File: config.mk
export PLATFORM = ihp-sg13g2
export DESIGN_NAME = frame_crc_monitor
export DESIGN_NICKNAME = d
export VERILOG_FILES = /design/src/rtl/frame_crc_monitor.sv
export SDC_FILE = /design/constraint.sdc
export NUM_CORES = 1
export LEC_CHECK = 0
export BUFFER_PORTS_ARGS = -buffer_cell sg13g2_buf_4
export CAP_MARGIN = 20
export CORE_AREA = 18 18 157 160
export CTS_CLUSTER_DIAMETER = 80
export DETAILED_ROUTE_END_ITERATION = 7
export DIE_AREA = 0 0 175 178
export GPL_TIMING_DRIVEN = 0
export PLACE_DENSITY = 0.83
export SYNTH_ARGS = -nofsm -noshare
export SYNTH_HDL_FRONTEND = slang
export SYNTH_SLANG_ARGS = --single-unit
File: constraint.sdc
create_clock -name vga_clk -period 3.3 [get_ports vga_clk]
set_clock_uncertainty 0.05 [all_clocks]
set_input_delay 0.165 -clock vga_clk [delete_from_list [all_inputs] [get_ports vga_clk]]
set_output_delay 0.165 -clock vga_clk [all_outputs]
set_load 0.005 [all_outputs]
File: src/rtl/frame_crc_monitor.sv
// frame_crc_monitor: passive tap on the RGB332 pixel stream.
// Folds every active pixel byte into a CRC-32/BZIP2 (poly 0x04C11DB7,
// MSB-first, init/xorout 0xFFFFFFFF). At each vertical-sync boundary it
// latches the CRC, the pixel count and a frame counter, and presents them
// to a reader through a valid/ack handshake.
// Optional macro FRAME_CRC_PIXCHK_EN adds a per-frame geometry check
// (line count, pixels per line, total pixels) reported on geom_err.
module frame_crc_monitor #(
  parameter int H_RES = 320,
  parameter int V_RES = 200,
  parameter bit V_POL = 1'b0
) (
  input  logic        vga_clk,
  input  logic        nreset,
  input  logic [2:0]  pix_r,
  input  logic [2:0]  pix_g,
  input  logic [1:0]  pix_b,
  input  logic        pix_de,
  input  logic        pix_vs,
  input  logic        capture_en,
  input  logic        crc_ack,
  output logic [31:0] crc_out,
  output logic [16:0] pix_count,
  output logic [15:0] frame_cnt,
  output logic        crc_valid,
  output logic        overrun,
  output logic        geom_err
);

  localparam logic [0:0]  S_IDLE   = 1'b0;
  localparam logic [0:0]  S_ACCUM  = 1'b1;
  localparam logic [31:0] CRC_INIT = 32'hFFFF_FFFF;
  localparam logic [31:0] CRC_POLY = 32'h04C1_1DB7;
  localparam logic [16:0] CNT_MAX  = 17'h1_FFFF;

  // A geometry that cannot be represented by pix_count is a build error.
  if (H_RES < 1 || V_RES < 1 || H_RES * V_RES > 131071) begin : g_bad_geom
    $error("frame_crc_monitor: H_RES*V_RES must be 1..131071");
  end

  // Fold one byte into the running CRC, MSB first.
  function automatic logic [31:0] crc_fold(input logic [31:0] crc, input logic [7:0] d);
    logic [31:0] c;
    c = crc;
    for (int i = 7; i >= 0; i--) begin
      if (c[31] ^ d[i]) c = {c[30:0], 1'b0} ^ CRC_POLY;
      else              c = {c[30:0], 1'b0};
    end
    return c;
  endfunction

  logic [0:0]  state;
  logic        vs_d;
  logic [31:0] run_crc;
  logic [16:0] run_cnt;

  logic [7:0]  pix_byte;
  logic        accum;
  logic        boundary;
  logic        fold;
  logic        new_res;
  logic [31:0] base_crc;
  logic [16:0] base_cnt;

  assign pix_byte = {pix_r, pix_g, pix_b};
  assign accum    = (state == S_ACCUM);
  // Boundary: pix_vs enters its active level this cycle.
  assign boundary = (pix_vs == V_POL) && (vs_d != V_POL);
  assign fold     = accum && pix_de;
  assign new_res  = accum && boundary;
  // A pixel on the boundary cycle starts the next frame, so it folds into
  // freshly initialised accumulators rather than the finishing ones.
  assign base_crc = boundary ? CRC_INIT : run_crc;
  assign base_cnt = boundary ? '0 : run_cnt;

  // Sync edge detect, capture state and running CRC/count.
  always_ff @(posedge vga_clk or negedge nreset) begin
    if (!nreset) begin
      vs_d    <= ~V_POL;
      state   <= S_IDLE;
      run_crc <= CRC_INIT;
      run_cnt <= '0;
    end else begin
      vs_d <= pix_vs;
      if (boundary) state <= capture_en ? S_ACCUM : S_IDLE;
      if (fold) begin
        run_crc <= crc_fold(base_crc, pix_byte);
        run_cnt <= (base_cnt == CNT_MAX) ? CNT_MAX : base_cnt + 17'd1;
      end else if (boundary) begin
        run_crc <= CRC_INIT;
        run_cnt <= '0;
      end
    end
  end

  // Result registers and the valid/ack/overrun handshake.
  always_ff @(posedge vga_clk or negedge nreset) begin
    if (!nreset) begin
      crc_out   <= '0;
      pix_count <= '0;
      frame_cnt <= '0;
      crc_valid <= 1'b0;
      overrun   <= 1'b0;
    end else if (new_res) begin
      crc_out   <= ~run_crc;
      pix_count <= run_cnt;
      frame_cnt <= frame_cnt + 16'd1;
      crc_valid <= 1'b1;
      // An ack in the same cycle consumes the old result, so nothing is lost.
      if (crc_valid && !crc_ack) overrun <= 1'b1;
    end else if (crc_ack && crc_valid) begin
      crc_valid <= 1'b0;
    end
  end

`ifdef FRAME_CRC_PIXCHK_EN
  localparam logic [16:0] H_RES_L   = 17'(H_RES);
  localparam logic [15:0] V_RES_L   = 16'(V_RES);
  localparam logic [16:0] FRAME_PIX = 17'(H_RES * V_RES);

  logic        de_d;
  logic [15:0] line_cnt;
  logic [16:0] line_pix;
  logic        line_err;
  logic        de_rise;
  logic        de_fall;
  logic        err_now;
  logic        new_line;

  assign de_rise  = pix_de && !de_d;
  assign de_fall  = !pix_de && de_d;
  // Include a short line ending on this very cycle.
  assign err_now  = line_err || (accum && de_fall && (line_pix != H_RES_L));
  assign new_line = boundary ? (accum && capture_en && de_rise) : de_rise;

  // Per-line and per-frame geometry tracking, latched with each result.
  always_ff @(posedge vga_clk or negedge nreset) begin
    if (!nreset) begin
      de_d     <= 1'b0;
      line_cnt <= '0;
      line_pix <= '0;
      line_err <= 1'b0;
      geom_err <= 1'b0;
    end else begin
      de_d <= pix_de;
      if (new_res)
        geom_err <= err_now || (line_cnt != V_RES_L) || (run_cnt != FRAME_PIX);
      if (boundary) begin
        line_err <= 1'b0;
        line_cnt <= new_line ? 16'd1 : 16'd0;
        line_pix <= new_line ? 17'd1 : 17'd0;
      end else if (accum) begin
        line_err <= err_now;
        if (new_line) begin
          line_cnt <= line_cnt + 16'd1;
          line_pix <= 17'd1;
        end else if (pix_de && line_pix != CNT_MAX) begin
          line_pix <= line_pix + 17'd1;
        end
      end
    end
  end
`else
  assign geom_err = 1'b0;
`endif

endmodule

File: ihp-sg13g2_excerpts/config.mk
# Some lines of ihp-sg13g2/config.mk
# The design's config.mk overrides what is set with ?=.
export DONT_USE_CELLS += \
sg13g2_lgcp_1 \
sg13g2_sighold \
sg13g2_slgcp_1 \
sg13g2_dfrbp_2
export IO_PLACER_V ?= Metal2
export IO_PLACER_H ?= Metal3
export MIN_ROUTING_LAYER    ?= Metal2
export MAX_ROUTING_LAYER    ?= Metal5
File: ihp-sg13g2_excerpts/tech.lef
# Some lines of ihp-sg13g2/lef/sg13g2_tech.lef
LAYER Metal2
  TYPE ROUTING ;
  DIRECTION VERTICAL ;
  PITCH 0.48 ;
  WIDTH 0.20 ;
END Metal2
LAYER Metal3
  TYPE ROUTING ;
  DIRECTION HORIZONTAL ;
  PITCH 0.42 ;
  WIDTH 0.20 ;
END Metal3
LAYER Metal4
  TYPE ROUTING ;
  DIRECTION VERTICAL ;
  PITCH 0.48 ;
  WIDTH 0.20 ;
END Metal4
LAYER Metal5
  TYPE ROUTING ;
  DIRECTION HORIZONTAL ;
  PITCH 0.42 ;
  WIDTH 0.20 ;
END Metal5
# Some lines of ihp-sg13g2/lef/sg13g2_stdcell.lef
SITE CoreSite
  CLASS CORE ;
  SIZE 0.48 BY 3.78 ;
END CoreSite
File: ihp-sg13g2_excerpts/setRC.tcl
# Some lines of ihp-sg13g2/setRC.tcl
# Resistance in kohm and capacitance in pF, per um of wire. Final timing uses extracted values instead.
set_layer_rc -layer Metal2 -resistance 2.53519E-03 -capacitance 1.69121E-04
set_layer_rc -layer Metal3 -resistance 1.54329E-03 -capacitance 1.82832E-04
set_layer_rc -layer Metal4 -resistance 6.31424E-04 -capacitance 1.66454E-04
set_layer_rc -layer Metal5 -resistance 6.84051E-04 -capacitance 8.57431E-05
set_wire_rc -signal -resistance 2.07259E-03 -capacitance 1.73072E-04
set_wire_rc -clock -resistance 2.48603E-03 -capacitance 1.44812E-04
File: ihp-sg13g2_excerpts/cells.lib
/* Excerpt of the cell library that the flow read, with its values unchanged. Cells: for some kinds
   of gate, the type with the most total area after synthesis of the first run. It also covers part
   of the worst setup path after synthesis of the first run. Delay tables are given for some arcs of
   that path, cut to the rows and columns near its slews and loads. Other cells, attributes and
   tables are omitted. */
/* ihp-sg13g2/lib/sg13g2_stdcell_typ_1p20V_25C.lib */
library (sg13g2_stdcell_typ_1p20V_25C) {
  delay_model : table_lookup;
  capacitive_load_unit (1,pf);
  leakage_power_unit : "1pW";
  time_unit : "1ns";
  voltage_unit : "1V";
  nom_temperature : 25;
  nom_voltage : 1.2;
  operating_conditions (sg13g2_stdcell_typ_1p20V_25C) {
    process : 1;
    temperature : 25;
    voltage : 1.2;
  }
  lu_table_template (TIMING_DELAY_7x7ds1) {
    variable_1 : input_net_transition;
    variable_2 : total_output_net_capacitance;
  }
  cell (sg13g2_a21oi_2) {
    area : 14.5152;
    pin (Y) {
      direction : "output";
      function : "!((A1*A2)+B1)";
      timing () {
        related_pin : "A1";
        timing_sense : negative_unate;
        timing_type : combinational;
        cell_rise (TIMING_DELAY_7x7ds1) {
          index_1 ("0.0186, 0.0966");
          index_2 ("0.001, 0.0468");
          values ( \
            "0.0426892, 0.17852", \
            "0.0672979, 0.210893" \
          );
        }
      }
    }
    pin (A1) {
      direction : "input";
      capacitance : 0.00581304;
    }
    pin (A2) {
      direction : "input";
      capacitance : 0.00608028;
    }
    pin (B1) {
      direction : "input";
      capacitance : 0.00564011;
    }
  }
  cell (sg13g2_and4_1) {
    area : 14.5152;
    pin (X) {
      direction : "output";
      function : "(A*B*C*D)";
      timing () {
        related_pin : "D";
        timing_sense : positive_unate;
        timing_type : combinational;
        cell_rise (TIMING_DELAY_7x7ds1) {
          index_1 ("0.174, 0.3294");
          index_2 ("0.001, 0.0234");
          values ( \
            "0.188147, 0.272422", \
            "0.219707, 0.306693" \
          );
        }
      }
    }
    pin (A) {
      direction : "input";
      capacitance : 0.00236977;
    }
    pin (B) {
      direction : "input";
      capacitance : 0.00249579;
    }
    pin (C) {
      direction : "input";
      capacitance : 0.00249119;
    }
    pin (D) {
      direction : "input";
      capacitance : 0.00249915;
    }
  }
  cell (sg13g2_buf_8) {
    area : 23.5872;
    pin (X) {
      direction : "output";
      function : "A";
      timing () {
        related_pin : "A";
        timing_sense : positive_unate;
        timing_type : combinational;
        cell_rise (TIMING_DELAY_7x7ds1) {
          index_1 ("0.0186, 0.0966");
          index_2 ("0.001, 0.1872");
          values ( \
            "0.0558704, 0.128711", \
            "0.0936785, 0.167695" \
          );
        }
      }
    }
    pin (A) {
      direction : "input";
      capacitance : 0.00856578;
    }
  }
  cell (sg13g2_dfrbpq_1) {
    area : 48.9888;
    cell_leakage_power : 510.516;
    pin (Q) {
      direction : "output";
      function : "IQ";
      timing () {
        related_pin : "CLK";
        timing_sense : non_unate;
        timing_type : rising_edge;
        cell_rise (TIMING_DELAY_7x7ds1) {
          index_1 ("0.0186, 0.0966");
          index_2 ("0.001, 0.0234");
          values ( \
            "0.156312, 0.221556", \
            "0.193883, 0.259702" \
          );
        }
      }
    }
    pin (CLK) {
      direction : "input";
      capacitance : 0.00276968;
    }
    pin (D) {
      direction : "input";
      capacitance : 0.00141962;
    }
    pin (RESET_B) {
      direction : "input";
      capacitance : 0.00508666;
    }
    ff (IQ,IQN) {
      clear : "RESET_B'";
      clocked_on : "CLK";
      next_state : "D";
    }
  }
  cell (sg13g2_mux2_1) {
    area : 18.144;
    cell_leakage_power : 246.339;
    pin (X) {
      direction : "output";
      function : "(!S*A0)+(S*A1)";
    }
    pin (A0) {
      direction : "input";
      capacitance : 0.00278055;
    }
    pin (A1) {
      direction : "input";
      capacitance : 0.00288461;
    }
    pin (S) {
      direction : "input";
      capacitance : 0.00505031;
    }
  }
  cell (sg13g2_nand4_1) {
    area : 10.8864;
    pin (Y) {
      direction : "output";
      function : "!(A*B*C*D)";
      timing () {
        related_pin : "A";
        timing_sense : negative_unate;
        timing_type : combinational;
        cell_fall (TIMING_DELAY_7x7ds1) {
          index_1 ("0.0186, 0.0966");
          index_2 ("0.001, 0.0234");
          values ( \
            "0.0571422, 0.23621", \
            "0.0832838, 0.269501" \
          );
        }
      }
    }
    pin (A) {
      direction : "input";
      capacitance : 0.00287103;
    }
    pin (B) {
      direction : "input";
      capacitance : 0.00301034;
    }
    pin (C) {
      direction : "input";
      capacitance : 0.00302907;
    }
    pin (D) {
      direction : "input";
      capacitance : 0.00299934;
    }
  }
  cell (sg13g2_nor4_2) {
    area : 21.7728;
    pin (Y) {
      direction : "output";
      function : "!(A+B+C+D)";
      timing () {
        related_pin : "A";
        timing_sense : negative_unate;
        timing_type : combinational;
        cell_rise (TIMING_DELAY_7x7ds1) {
          index_1 ("0.0966, 0.174, 0.3294");
          index_2 ("0.001, 0.0468");
          values ( \
            "0.13666, 0.41212", \
            "0.153314, 0.431654", \
            "0.175937, 0.465974" \
          );
        }
      }
    }
    pin (A) {
      direction : "input";
      capacitance : 0.00575888;
    }
    pin (B) {
      direction : "input";
      capacitance : 0.00571716;
    }
    pin (C) {
      direction : "input";
      capacitance : 0.00567206;
    }
    pin (D) {
      direction : "input";
      capacitance : 0.00553397;
    }
  }
  cell (sg13g2_xnor2_1) {
    area : 14.5152;
    cell_leakage_power : 194.767;
    pin (Y) {
      direction : "output";
      function : "!(A^B)";
    }
    pin (A) {
      direction : "input";
      capacitance : 0.00562179;
    }
    pin (B) {
      direction : "input";
      capacitance : 0.00508831;
    }
  }
}
# Use of the excerpt's cells after synthesis of the first run
# synth_cell_usage
cell,count,area_um2
dfrbpq_1,118,5780.7
xnor2_1,58,841.9
mux2_1,46,834.6
nand4_1,16,174.2
a21oi_2,9,130.6
and4_1,6,87.1
buf_8,2,47.2
nor4_2,1,21.8
other types (24),363,3390.5
all cells,619,11308.6

# Slew, load and delay along the worst setup path after synthesis of the first run
# Ideal clock, no wire load.
# synth_launch
path_kind,register to register
launch_clk_at_ns,0.0000
# synth_path_arcs
cell,pins,edge_in_out,input_slew_ns,fanout,load_cap_pF,cell_delay_ns
dfrbpq_1,CLK -> Q,rise -> rise,0.0000,1,0.0173,0.1948
buf_16,A -> X,rise -> rise,0.0798,8,0.0235,0.0900
nand4_1,A -> Y,rise -> fall,0.0227,4,0.0168,0.1850
nor4_2,A -> Y,fall -> rise,0.2166,6,0.0175,0.2609
and4_1,D -> X,rise -> rise,0.2127,1,0.0087,0.2252
buf_8,A -> X,rise -> rise,0.0623,6,0.0170,0.0833
nand4_1,D -> Y,rise -> fall,0.0241,1,0.0036,0.1050
buf_4,A -> X,fall -> fall,0.0834,9,0.0528,0.1299
a21oi_2,A1 -> Y,fall -> rise,0.0554,1,0.0014,0.0556
# synth_path_end
t_arrival_ns,1.3299
required_time_ns,3.1226
setup_slack_ns,1.7926

==> metrics.md, run 1 <==
| Metric | Value |
|---|---|
| Via-to-Cell Ratio | 6.81 |
| Achievable clock frequency | 427 MHz |
| Max-fanout violation count | 1 |
| Critical path required time | 3.48 ns |
| Reg-to-reg slack, setup | 1.01 ns |
| Most common cell after layout, fill and taps aside | dfrbpq_1 |
| Site row count | 37 |
| Post-synthesis xor/xnor area fraction | 11.3% |
| Critical path class | in2reg |
| Vias in the first global route | 5390 |
| Complex-gate fraction of the synthesized area | 10.3% |
| Failing checks | max-fanout violations |
| CP endpoint kind | register |
| Num CTS Buffers | 49 |
| Mapped Cells | 619 |
| Die width | 175 um |
| RSZ-0062 raised after global routing | no |
| R2r startpoint | vs_d |
| Worst Hold Launch | pix_r[0] |
| Largest net degree at the start of global routing | 17 |
| Height of the die | 178 um |
| Share of layout cells above drive strength 1 | 18.5% |
| Global-route wire length before repair | 39800 um |
| Fin nets | 813 |
| Mux contribution to synthesized area | 7.38% |
| Layout filler cell count | 730 |
| #FFs+latches synth | 118 |
| Detailed Routing Iterations Pass 1 | 5 |
| # setup viols final | 0 |
| Post-place setup slack | 1.07 ns |
| Period utilization | 70.9% |
| Largest family of logic cells by synthesized area | simple AND/OR/NAND/NOR gates |
| Metal4 WL | 2100 um |
| Initial Util | 58.3% |
| Routed WL | 25900 um |
| Leading cell types in the layout, fill and taps excluded | dfrbpq_1 (118), buf_1 (85), buf_4 (76) |
| Critical path arrival | 2.52 ns |
| Slew headroom | 84.9% |
| DRT antenna net count | 0 |
| Initial antenna violation count | 0 |
| Critical Path Fanout Max | 8 |
| Register area share after synthesis | 51.1% |
| Metal3 WL | 10400 um |
| CTS Root Cell | buf_8 |
| Reg2reg path depth | 10 |
| Mapped cell area | 0.0113 sq mm |
| Synth Net Count | 633 |
| Synth cell types | 32 |
| Final slew viol count | 0 |
| Grt ovf | 0 |
| Clock slew at the register clock pins of the worst setup and hold paths | 0.02 ns |
| Area grow syn2layout | 27.2% |
| Clock tree buffer depth | 3 |
| Drt drc | 0 |
| Reg area | 0.00578 sq mm |
| Wl on Metal2 | 13400 um |
| Drt initial violations | 472 |
| N_taps | 0 |
| Min-Delay Endpoint | run_crc[21] |
| IO Pins | 82 |
| Leak | 458 nW |
| Worst-margin pin slew | 0.378 ns |
| Clock latency on the worst-skew pair | 0.36 ns |
| Final setup margin | 0.959 ns |
| Count of final hold-check violations | 0 |
| Min-delay worst type | in2reg |
| Worst hold path depth | 3 |
| Final GP Congestion | 0.528 |
| Antenna diodes | 0 |
| Simple-Gate Fraction of Synth Area | 15.2% |
| Primary FF master, synth | dfrbpq_1 |
| Post-DP HPWL | 18500 um |
| CTS tree | done |
| Resize count post-CTS | 0 |
| Core area | 0.0194 sq mm |
| Avg Synthesized Cell Area | 18.3 sq um |
| Buffers on Ports | 75 |
| Via count | 5495 |
| Status | finished, violations left |
| CTS H-tree lvls | 5 |
| Die area | 0.0312 sq mm |
| Max IR drop VDD | 6.18 mV |
| Gr usage total | 11.3% |
| Total number of yosys warnings | 1 |
| Max_cap viols | 0 |
| Crit start category | input port |
| Min Tclk post-route | 2.34 ns |
| Multi-input logic area | 0.00499 sq mm |
| Reg2reg end | run_crc[24] |
| Setup_tns | 0 ns |
| Pwr dens | 433 mW/mm^2 |
| TritonCTS sink count | 118 |
| Avg WL per Cell | 32.1 um |
==> flip-flops by register name, summed over array words and instances (netlist names) <==
signal,cells
pix_count,17
vs_d,1
run_cnt,17
accum,1
crc_out,32
frame_cnt,16
crc_valid,1
run_crc,32
overrun,1
==> routing by layer <==
layer / vias to the layer above / share of wire (%) / global-route usage (%)
Metal5: - / 0.18 / 0
Metal4: 9 / 8.1 / 0.950
Metal3: 323 / 40 / 15.6
Metal2: 2560 / 52 / 30.9
Metal1: 2603 / - / -
==> final cells by class <==
class                           count  area share (%)
Clock inverter                     10           0.378
Inverter                           13           0.492
Multi-Input combinational cell    437            34.7
Tie cell                            1          0.0505
Buffer                             50            3.20
Clock buffer                       49            10.5
Sequential cell                   118            40.2
Timing Repair Buffer              129            10.5
==> synthesized netlist by cell type (all sizes together), types with 3 or more instances <==
library cell,n,area (sq um)
nand3,45,408
nor4,3,43.5
nor2,17,123
and4,6,87.1
a22oi,16,174
a21o,7,88.9
or3,4,50.8
a21oi,35,367
dfrbpq,118,5780
inv,13,70.8
and3,6,76.2
o21ai,57,517
nor3,5,45.4
and2,19,172
xnor2,58,842
mux2,46,835
nand2b,10,90.7
xor2,30,435
nand3b,5,63.5
buf,50,461
nand2,48,348
nand4,16,174
==> power by group <==
group | switching (mW) | internal [mW]
logic | 0.764 | 0.741
clock network | 0.581 | 1.44
registers | 0.212 | 2.49
==> what timing repair did <==
| item | CTS | global route |
|---|---|---|
| hold buffers | 4 | 0 |
| setup buffers | 0 | 0 |
| hold endpoints to repair | 5 | 0 |
==> through the flow <==
step                hold WS (ns)  util (%)  power (mW)  std cells  area [sq um]
floorplan                  0.166         -        3.56        619         11300
global placement           0.225      63.9        4.09        694         12400
detailed placement         0.225      65.8        4.17        744         12800
CTS                       0.0787      74.1        6.21        807         14400
global route              0.0858      74.1        6.47        807         14400
finish                    0.0934      74.1        6.23        807         14400
==> worst max path at each step <==
stage / depth (start not counted) / from / slack (ns) / to
4_1_cts: 12 / pix_vs / 1.03 / run_crc[26]
5_1_grt: 12 / pix_vs / 0.83 / run_crc[19]
2_1_floorplan: 8 / accum / 1.79 / run_cnt[1]
3_5_place_dp: 11 / pix_vs / 1.07 / run_crc[19]
3_3_place_gp: 9 / pix_vs / 1.59 / run_crc[3]
6_report: 12 / pix_vs / 0.96 / run_crc[24]
==> kinds of logic (layout without fill, tap and decap cells) <==
| family | Yosys count | count (layout) |
|---|---|---|
| xor gates and xnor gates | 88 | 88 |
| buffers and inverters | 63 | 251 |
| and+or+nand+nor | 187 | 187 |
| DFF | 118 | 118 |
| muxes | 46 | 46 |
| AOI/OAI and AO/OA | 116 | 116 |
| other | 1 | 1 |
==> critical path, stage by stage <==
cell and delay (ns):
dlygate4sd3_1 0.36, buf_4 0.09, nor2_1 0.25, buf_2 0.17
buf_1 0.18, buf_2 0.16, buf_1 0.21, buf_1 0.17
buf_1 0.22, buf_1 0.21, buf_1 0.23, o21ai_1 0.11
No activity file was read; power rests on OpenSTA's default activity.
==> run 2: changes to the inputs <==
ABC_AREA = 1   (was not set)
CORE_AREA = 18 18 154 157   (was 18 18 157 160)
DIE_AREA = 0 0 172 175   (was 0 0 175 178)
PLACE_DENSITY = 0.8   (was 0.83)
clock period = 2.3 ns   (was 3.3 ns; I/O delays follow)
==> run 2 against run 1 <==
  * Critical path type is now reg2reg
  * Clock power is 18% lower
  * Sequential share of layout area rose by 5.0 points
  * The run still ends with max-fanout violations unresolved
  * Sequential power grew 40%
  * Largest power group unchanged
  * Worst setup slack worse by 0.83 ns
  * Worst hold slack worse by 0.043 ns
  * Non-clock buffer count shrank 18
  * Via count fell by 13%
==> metrics.md, run 2 <==
| Metric | Value |
|---|---|
| Worst-margin pin slew | 0.430 ns (+0.0521 ns) |
| Flop pwr share | 49.3% (+5.9 points) |
| Critical path arrival | 2.41 ns (-0.11 ns) |
| Drt drc | 0 (unchanged) |
| Die area | 0.0301 sq mm (-3.4%) |
| Total number of yosys warnings | 1 (unchanged) |
| Synth Net Count | 627 (-0.95%) |
| Int Pwr | 5.71 mW (+22%) |
| Setup_tns | 0 ns (unchanged) |
| # setup viols final | 0 (unchanged) |
| Metal3 WL | 8790 um (-16%) |
| Die width | 172 um (-1.7%) |
| Largest net degree at the start of global routing | 17 (unchanged) |
| Critical path class | reg2reg |
| Num CTS Buffers | 49 (unchanged) |
| Leading cell types in the layout, fill and taps excluded | dfrbpq_1 (118), buf_4 (115), inv_1 (83) |
| Final instance area | 0.0128 sq mm (-11%) |
| Clock slew at the register clock pins of the worst setup and hold paths | 0.04 ns (+0.02 ns) |
| Status | finished, violations left |
| Net Sw Frac | 25.7% (+0.68 points) |
| Reg-to-reg slack, setup | 0.13 ns (-0.88 ns) |
| Avg WL per Cell | 26.5 um (-17%) |
| Avg Synthesized Cell Area | 16.7 sq um (-8.4%) |
| Period utilization | 94.3% |
| Fin nets | 812 (-0.12%) |
| Biggest area consumer among synthesized cells | dfrbpq_1 |
| Height of the die | 175 um (-1.7%) |
| Routed WL | 21400 um (-18%) |
| Synth cell types | 29 (-9.4%) |
| Post-synth top cells | dfrbpq_1 (118), nand2_1 (78), inv_1 (73), nor2_1 (73), o21ai_1 (66) |
| Slew headroom | 82.9% (-2.1 points) |
| Crit path to | run_crc[11] |
| Largest cells by area after synthesis | dfrbpq_1 (56%), xnor2_1 (7.6%), o21ai_1 (5.8%) |
| Pwr dens | 600 mW/mm^2 (+39%) |
| Reg2reg end | run_crc[11] |
| Most common cell in the netlist | dfrbpq_1 |
| Primary FF master, synth | dfrbpq_1 |
| Achievable clock frequency | 461 MHz |
| Critical path required time | 2.54 ns (-0.94 ns) |
| Leak | 443 nW (-3.4%) |
| Site row count | 36 (-2.7%) |
| Net Sw Power | 1.97 mW (+27%) |
| CTS Root Cell | buf_4 |
| Vias in the first global route | 4885 (-9.4%) |
| Share of layout cells above drive strength 1 | 18.1% (-0.35 points) |
| Final GP Congestion | 0.478 (-9.4%) |
| DRT antenna net count | 0 (unchanged) |
| Max_cap viols | 0 (unchanged) |
| Crit path from | vs_d |
| N_taps | 0 (unchanged) |
| Via count | 4802 (-13%) |
| Metal4 WL | 933 um (-56%) |
| Clock tree buffer depth | 3 (unchanged) |
| Reg2reg path depth | 12 (+2) |
| CTS H-tree lvls | 5 (unchanged) |
| Count of final hold-check violations | 0 (unchanged) |
| Yosys top cell area share | 56.3% (+5.2 points) |
| Initial antenna violation count | 0 (unchanged) |
| Comb power frac | 29.1% (+4.9 points) |
| Mapped cell area | 0.0103 sq mm (-9.2%) |
| Clk network pwr share | 21.7% (-11 points) |
| Area grow syn2layout | 24.7% |
| Max-fanout violation count | 1 (unchanged) |
| Worst Hold Launch | pix_r[0] |
| CTS tree | done |
| Clock latency on the worst-skew pair | 0.43 ns (+0.07 ns) |
| CP endpoint kind | register |
| Biggest regs | crc_out (32), run_crc (32) |
| Post-DP HPWL | 16000 um (-14%) |
| Grt ovf | 0 (unchanged) |
| Register area share after synthesis | 56.3% (+5.2 points) |
| Mapped Cells | 613 (-0.97%) |
| Via-to-Cell Ratio | 5.96 (-13%) |
| Cell Area, Placed | 0.0117 sq mm (-8.0%) |
| Buffers on Ports | 80 (+6.7%) |
| Failing checks | max-fanout violations |
| Wl on Metal2 | 11700 um (-13%) |
| R2r startpoint | vs_d |
| Final slew viol count | 0 (unchanged) |
| TritonCTS sink count | 118 (unchanged) |
| Crit start category | register |
| Initial Util | 55.7% (-2.6 points) |
| Detailed Routing Iterations Pass 1 | 5 (unchanged) |
| Antenna diodes | 0 (unchanged) |
| Most common cell after layout, fill and taps aside | dfrbpq_1 |
| Drt initial violations | 281 (-40%) |
| #FFs+latches synth | 118 (unchanged) |
| Min-delay worst type | in2reg |
| Gr usage total | 9.92% (-1.4 points) |
| Max IR drop VDD | 10.1 mV (+63%) |
| Global-route wire length before repair | 33700 um (-15%) |
| Critical Path Fanout Max | 8 (unchanged) |
| IO Pins | 82 (unchanged) |
| Core area | 0.0184 sq mm (-5.1%) |
| RSZ-0062 raised after global routing | no |
| Min Tclk post-route | 2.17 ns |
run 2: changes by cell type after synthesis, moves of 8 or more:
cell / change
a21oi_1: +9
a21oi_2: -9
a22oi_1: -14
and2_1: -18
buf_1: -11
buf_2: -10
inv_1: +60
mux2_1: -41
nand2_1: +30
nand3_1: -33
nand4_1: -8
nor2_1: +56
o21ai_1: +9
run 2: repair_timing:
action	CTS	global route
setup buffers	0	4
gates resized for setup	1	2
cloned	0	0
hold buffers	6	1
endpoints found under the setup margin	3	12
hold endpoints to repair	9	2
pin swaps	0	1
run 2: layer usage:
metal   vias up  share of wire (%)  track usage [%]
Metal2     2264                 55             26.1
Metal1     2412                  -                -
Metal3      126                 41             14.5
Metal4        0                4.4            0.309
Metal5        -                  0                0
run 2: worst min path at each step:
stage / depth (start not counted) / slack, ns / endpoint
after floorplan: 1 / 0.12 / vs_d
after global placement: 2 / 0.19 / vs_d
after detailed placement: 2 / 0.20 / vs_d
after CTS: 2 / 0.005 / run_cnt[14]
after global routing: 4 / 0.04 / run_crc[31]
final: 4 / 0.05 / run_crc[31]
run 2: cell families (layout without fill, tap and decap cells):
logic type	Yosys count	in the layout	share of synthesized area (%)
other	1	1	0.0707
AO/OA/AOI/OAI	106	106	9.53
buffers and inverters	101	294	6.01
XOR/XNOR	81	81	11.5
multiplexers	5	5	0.884
AND/OR/NAND/NOR	201	201	15.7
flip-flops	118	118	56.3
run 2: critical path, stage by stage (launching register included):
cell	delay, ns
dfrbpq_1	0.18
nor2_2	0.10
buf_4	0.13
buf_1	0.21
buf_1	0.16
buf_2	0.16
buf_1	0.15
buf_2	0.16
buf_1	0.20
buf_2	0.22
nor2_1	0.09
xnor2_1	0.12
a21oi_1	0.10
run 2: power groups by stage:
stage	clock, mW	sequential (mW)	combinational, mW
6_report	1.66	3.79	2.23
5_1_grt	1.79	3.82	2.44
4_1_cts	1.67	3.79	2.22
3_5_place_dp	0	3.81	2.18
3_3_place_gp	0	3.80	2.12
2_1_floorplan	0	3.77	1.39
run 2: per-stage QoR:
step | setup slack [ns] | util (%) | hold slack [ns] | instances | total power, mW
2_1_floorplan | 0.780 | - | 0.116 | 613 | 5.16
3_3_place_gp | 0.415 | 62.0 | 0.195 | 693 | 5.92
3_5_place_dp | -0.0279 | 63.7 | 0.200 | 736 | 5.99
4_1_cts | 0.0165 | 69.2 | 0.00535 | 801 | 7.67
5_1_grt | 0.00639 | 69.5 | 0.0423 | 806 | 8.05
6_report | 0.132 | 69.5 | 0.0502 | 806 | 7.68
run 2: cell type report:
class	instances	area [sq um]
multi-input combinational	393	3860
sequential	118	5780
inverter	74	405
clock buffer	49	856
timing repair buffer	134	1620
clock inverter	10	54.4
buffer	27	212
tie	1	7.26
fill	858	5620
==> run 3: changes to the inputs <==
==> constraint.sdc (replaced) <==
create_clock -name vga_clk -period 2.3 [get_ports vga_clk]
set_clock_uncertainty 0.05 [all_clocks]
set_input_delay 0.46 -clock vga_clk [delete_from_list [all_inputs] [get_ports vga_clk]]
set_output_delay 0.46 -clock vga_clk [all_outputs]
set_load 0.005 [all_outputs]
==> run 3 against run 2 <==
  * The run still ends with max-fanout violations unresolved
  * Worst hold slack better by 0.056 ns
  * Non-clock buffer count down 7
  * Final cell count down 0.87%
  * Clock power about the same
  * Sequential share of layout area up 0.41 points
  * Die area unchanged
  * Count of clock-buffer cells in the layout unchanged
  * Critical endpoint unchanged
  * Largest cell class unchanged
==> metrics.md, run 3 (same netlist as run 2, synthesis figures left out) <==
| Metric | Value |
|---|---|
| Die width | 172 um (unchanged) |
| Height of the die | 175 um (unchanged) |
| N_taps | 0 (unchanged) |
| Critical path required time | 2.55 ns (about the same) |
| Pwr dens | 604 mW/mm^2 (+0.70%) |
| Routed WL | 21100 um (-1.1%) |
| Crit path from | vs_d |
| Worst hold path depth | 2 (-2) |
| Critical Path Fanout Max | 8 (unchanged) |
| Avg WL per Cell | 26.5 um (-0.21%) |
| Min Tclk post-route | 2.16 ns (-0.0113 ns) |
| Max-fanout violation count | 1 (unchanged) |
| Net Sw Power | 1.97 mW (-0.21%) |
| Detailed Routing Iterations Pass 1 | 5 (unchanged) |
| Slew headroom | 82.3% (-0.56 points) |
| Clk network pwr share | 21.7% (about the same) |
| Hold-fix buffers, CTS | 0 (-6) |
| Crit start category | register |
| CP endpoint kind | register |
| Reg2reg path depth | 10 (-2) |
| Drt initial violations | 280 (-0.36%) |
| Biggest regs | crc_out (32), run_crc (32) |
| TritonCTS sink count | 118 (unchanged) |
| R2r startpoint | vs_d |
| Fin nets | 805 (-0.86%) |
| Critical path arrival | 2.41 ns (about the same) |
| Max_cap viols | 0 (unchanged) |
| Int Pwr | 5.70 mW (-0.20%) |
| Leak | 447 nW (+0.89%) |
| Final GP Congestion | 0.478 (unchanged) |
| CTS Root Cell | buf_4 |
| Worst-margin pin slew | 0.444 ns (+0.0140 ns) |
| Critical path class | reg2reg |
| # setup viols final | 0 (unchanged) |
| Most common cell after layout, fill and taps aside | dfrbpq_1 |
| Final Util | 68.9% (-0.62 points) |
| Grt ovf | 0 (unchanged) |
| CTS tree | done |
| Clock slew at the register clock pins of the worst setup and hold paths | 0.04 ns (about the same) |
| Site row count | 36 (unchanged) |
| Clock tree buffer depth | 3 (unchanged) |
| Failing checks | max-fanout violations |
| Hold Slack | 0.106 ns (+0.0563 ns) |
| Vias in the first global route | 4857 (-0.57%) |
| Min-delay worst type | in2reg |
| Clock latency on the worst-skew pair | 0.43 ns (about the same) |
| Area grow syn2layout | 23.6% |
| Worst Hold Launch | pix_vs |
| Via-to-Cell Ratio | 5.99 (+0.62%) |
| Post-DP HPWL | 16000 um (unchanged) |
| Via count | 4790 (-0.25%) |
| DRT antenna net count | 0 (unchanged) |
| Comb power frac | 29.0% (about the same) |
| IO Pins | 82 (unchanged) |
| Status | finished, violations left |
| Final slew viol count | 0 (unchanged) |
| Setup_tns | 0 ns (unchanged) |
| Antenna diodes | 0 (unchanged) |
| Count of final hold-check violations | 0 (unchanged) |
| Largest net degree at the start of global routing | 17 (unchanged) |
| Leading cell types in the layout, fill and taps excluded | dfrbpq_1 (118), buf_4 (115), inv_1 (83) |
| Drt drc | 0 (unchanged) |
| Initial Util | 55.7% (unchanged) |
| Period utilization | 93.8% (-0.49 points) |
| Layout filler cell count | 869 (+1.3%) |
| Num CTS Buffers | 49 (unchanged) |
| Initial antenna violation count | 0 (unchanged) |
| Global-route wire length before repair | 33400 um (-1.1%) |
| Flop pwr share | 49.3% (about the same) |
| Gr usage total | 9.79% (-0.13 points) |
| Max IR drop VDD | 9.85 mV (-2.4%) |
| Share of layout cells above drive strength 1 | 18.3% (+0.16 points) |
| Die area | 0.0301 sq mm (unchanged) |
| Net Sw Frac | 25.7% (about the same) |
| Achievable clock frequency | 464 MHz (+0.52%) |
| Buffers on Ports | 80 (unchanged) |
| RSZ-0062 raised after global routing | no |
| Tot Pwr | 7.67 mW (-0.20%) |
| CTS H-tree lvls | 5 (unchanged) |
| Core area | 0.0184 sq mm (unchanged) |
## run 3: changes by cell type in the layout (fill, tap and decap cells not counted)
cell / change
dlygate4sd3_1: -7
## run 3: cell type report
class / instances / area, sq um / area share (%)
clock inverters: 10 / 54.4 / 0.429
multi-input cells: 393 / 3860 / 30.4
tie cells: 1 / 7.26 / 0.0572
clock buffers: 49 / 856 / 6.75
repair buffers: 127 / 1510 / 11.9
plain buffers: 27 / 212 / 1.67
flip-flops and latches: 118 / 5780 / 45.6
inverters: 74 / 405 / 3.19
## run 3: final timing paths
check | end | slack, ns
max reg2reg | run_crc[11] | 0.14
min | vs_d | 0.11
max | run_crc[11] | 0.14
min in group asynchronous | run_cnt[14] | 0.36
min reg2reg | pix_count[4] | 0.24
max in group asynchronous | pix_count[5] | 1.26
## run 3: critical path: stages (launching register included)
cell,delay [ns]
dfrbpq_1,0.18
nor2_2,0.10
buf_4,0.13
buf_1,0.21
nor2_1,0.11
xnor2_1,0.19
xnor2_1,0.35
xnor2_1,0.26
xnor2_1,0.19
xnor2_1,0.15
a21oi_1,0.10
## run 3: timing repair
item,4_1_cts,5_1_grt
setup endpoints to repair,3,11
gates cloned,0,0
pin swaps,0,1
resized for setup,1,2
setup buffers,0,4
## run 3: per-stage QoR
| step | worst slack (ns) | cells | instance area [sq um] |
|---|---|---|---|
| floorplan | 0.478 | 613 | 10300 |
| global placement | 0.0702 | 693 | 11400 |
| detailed placement | -0.373 | 736 | 11700 |
| CTS | 0.0165 | 795 | 12700 |
| global route | 0.00639 | 799 | 12700 |
| finish | 0.143 | 799 | 12700 |
## run 3: layer usage
metal	wire length (um)	GRT usage, %
Metal2	11300	25.6
Metal3	8780	14.4
Metal5	39	0
Metal4	1010	0.265
## run 3: power by group through the flow
stage	Sequential, mW	Combinational [mW]	Clock (mW)
after CTS	3.79	2.20	1.67
after global routing	3.82	2.42	1.79
after floorplan	3.77	1.39	0
after global placement	3.80	2.12	0
after detailed placement	3.81	2.18	0
final	3.78	2.22	1.66
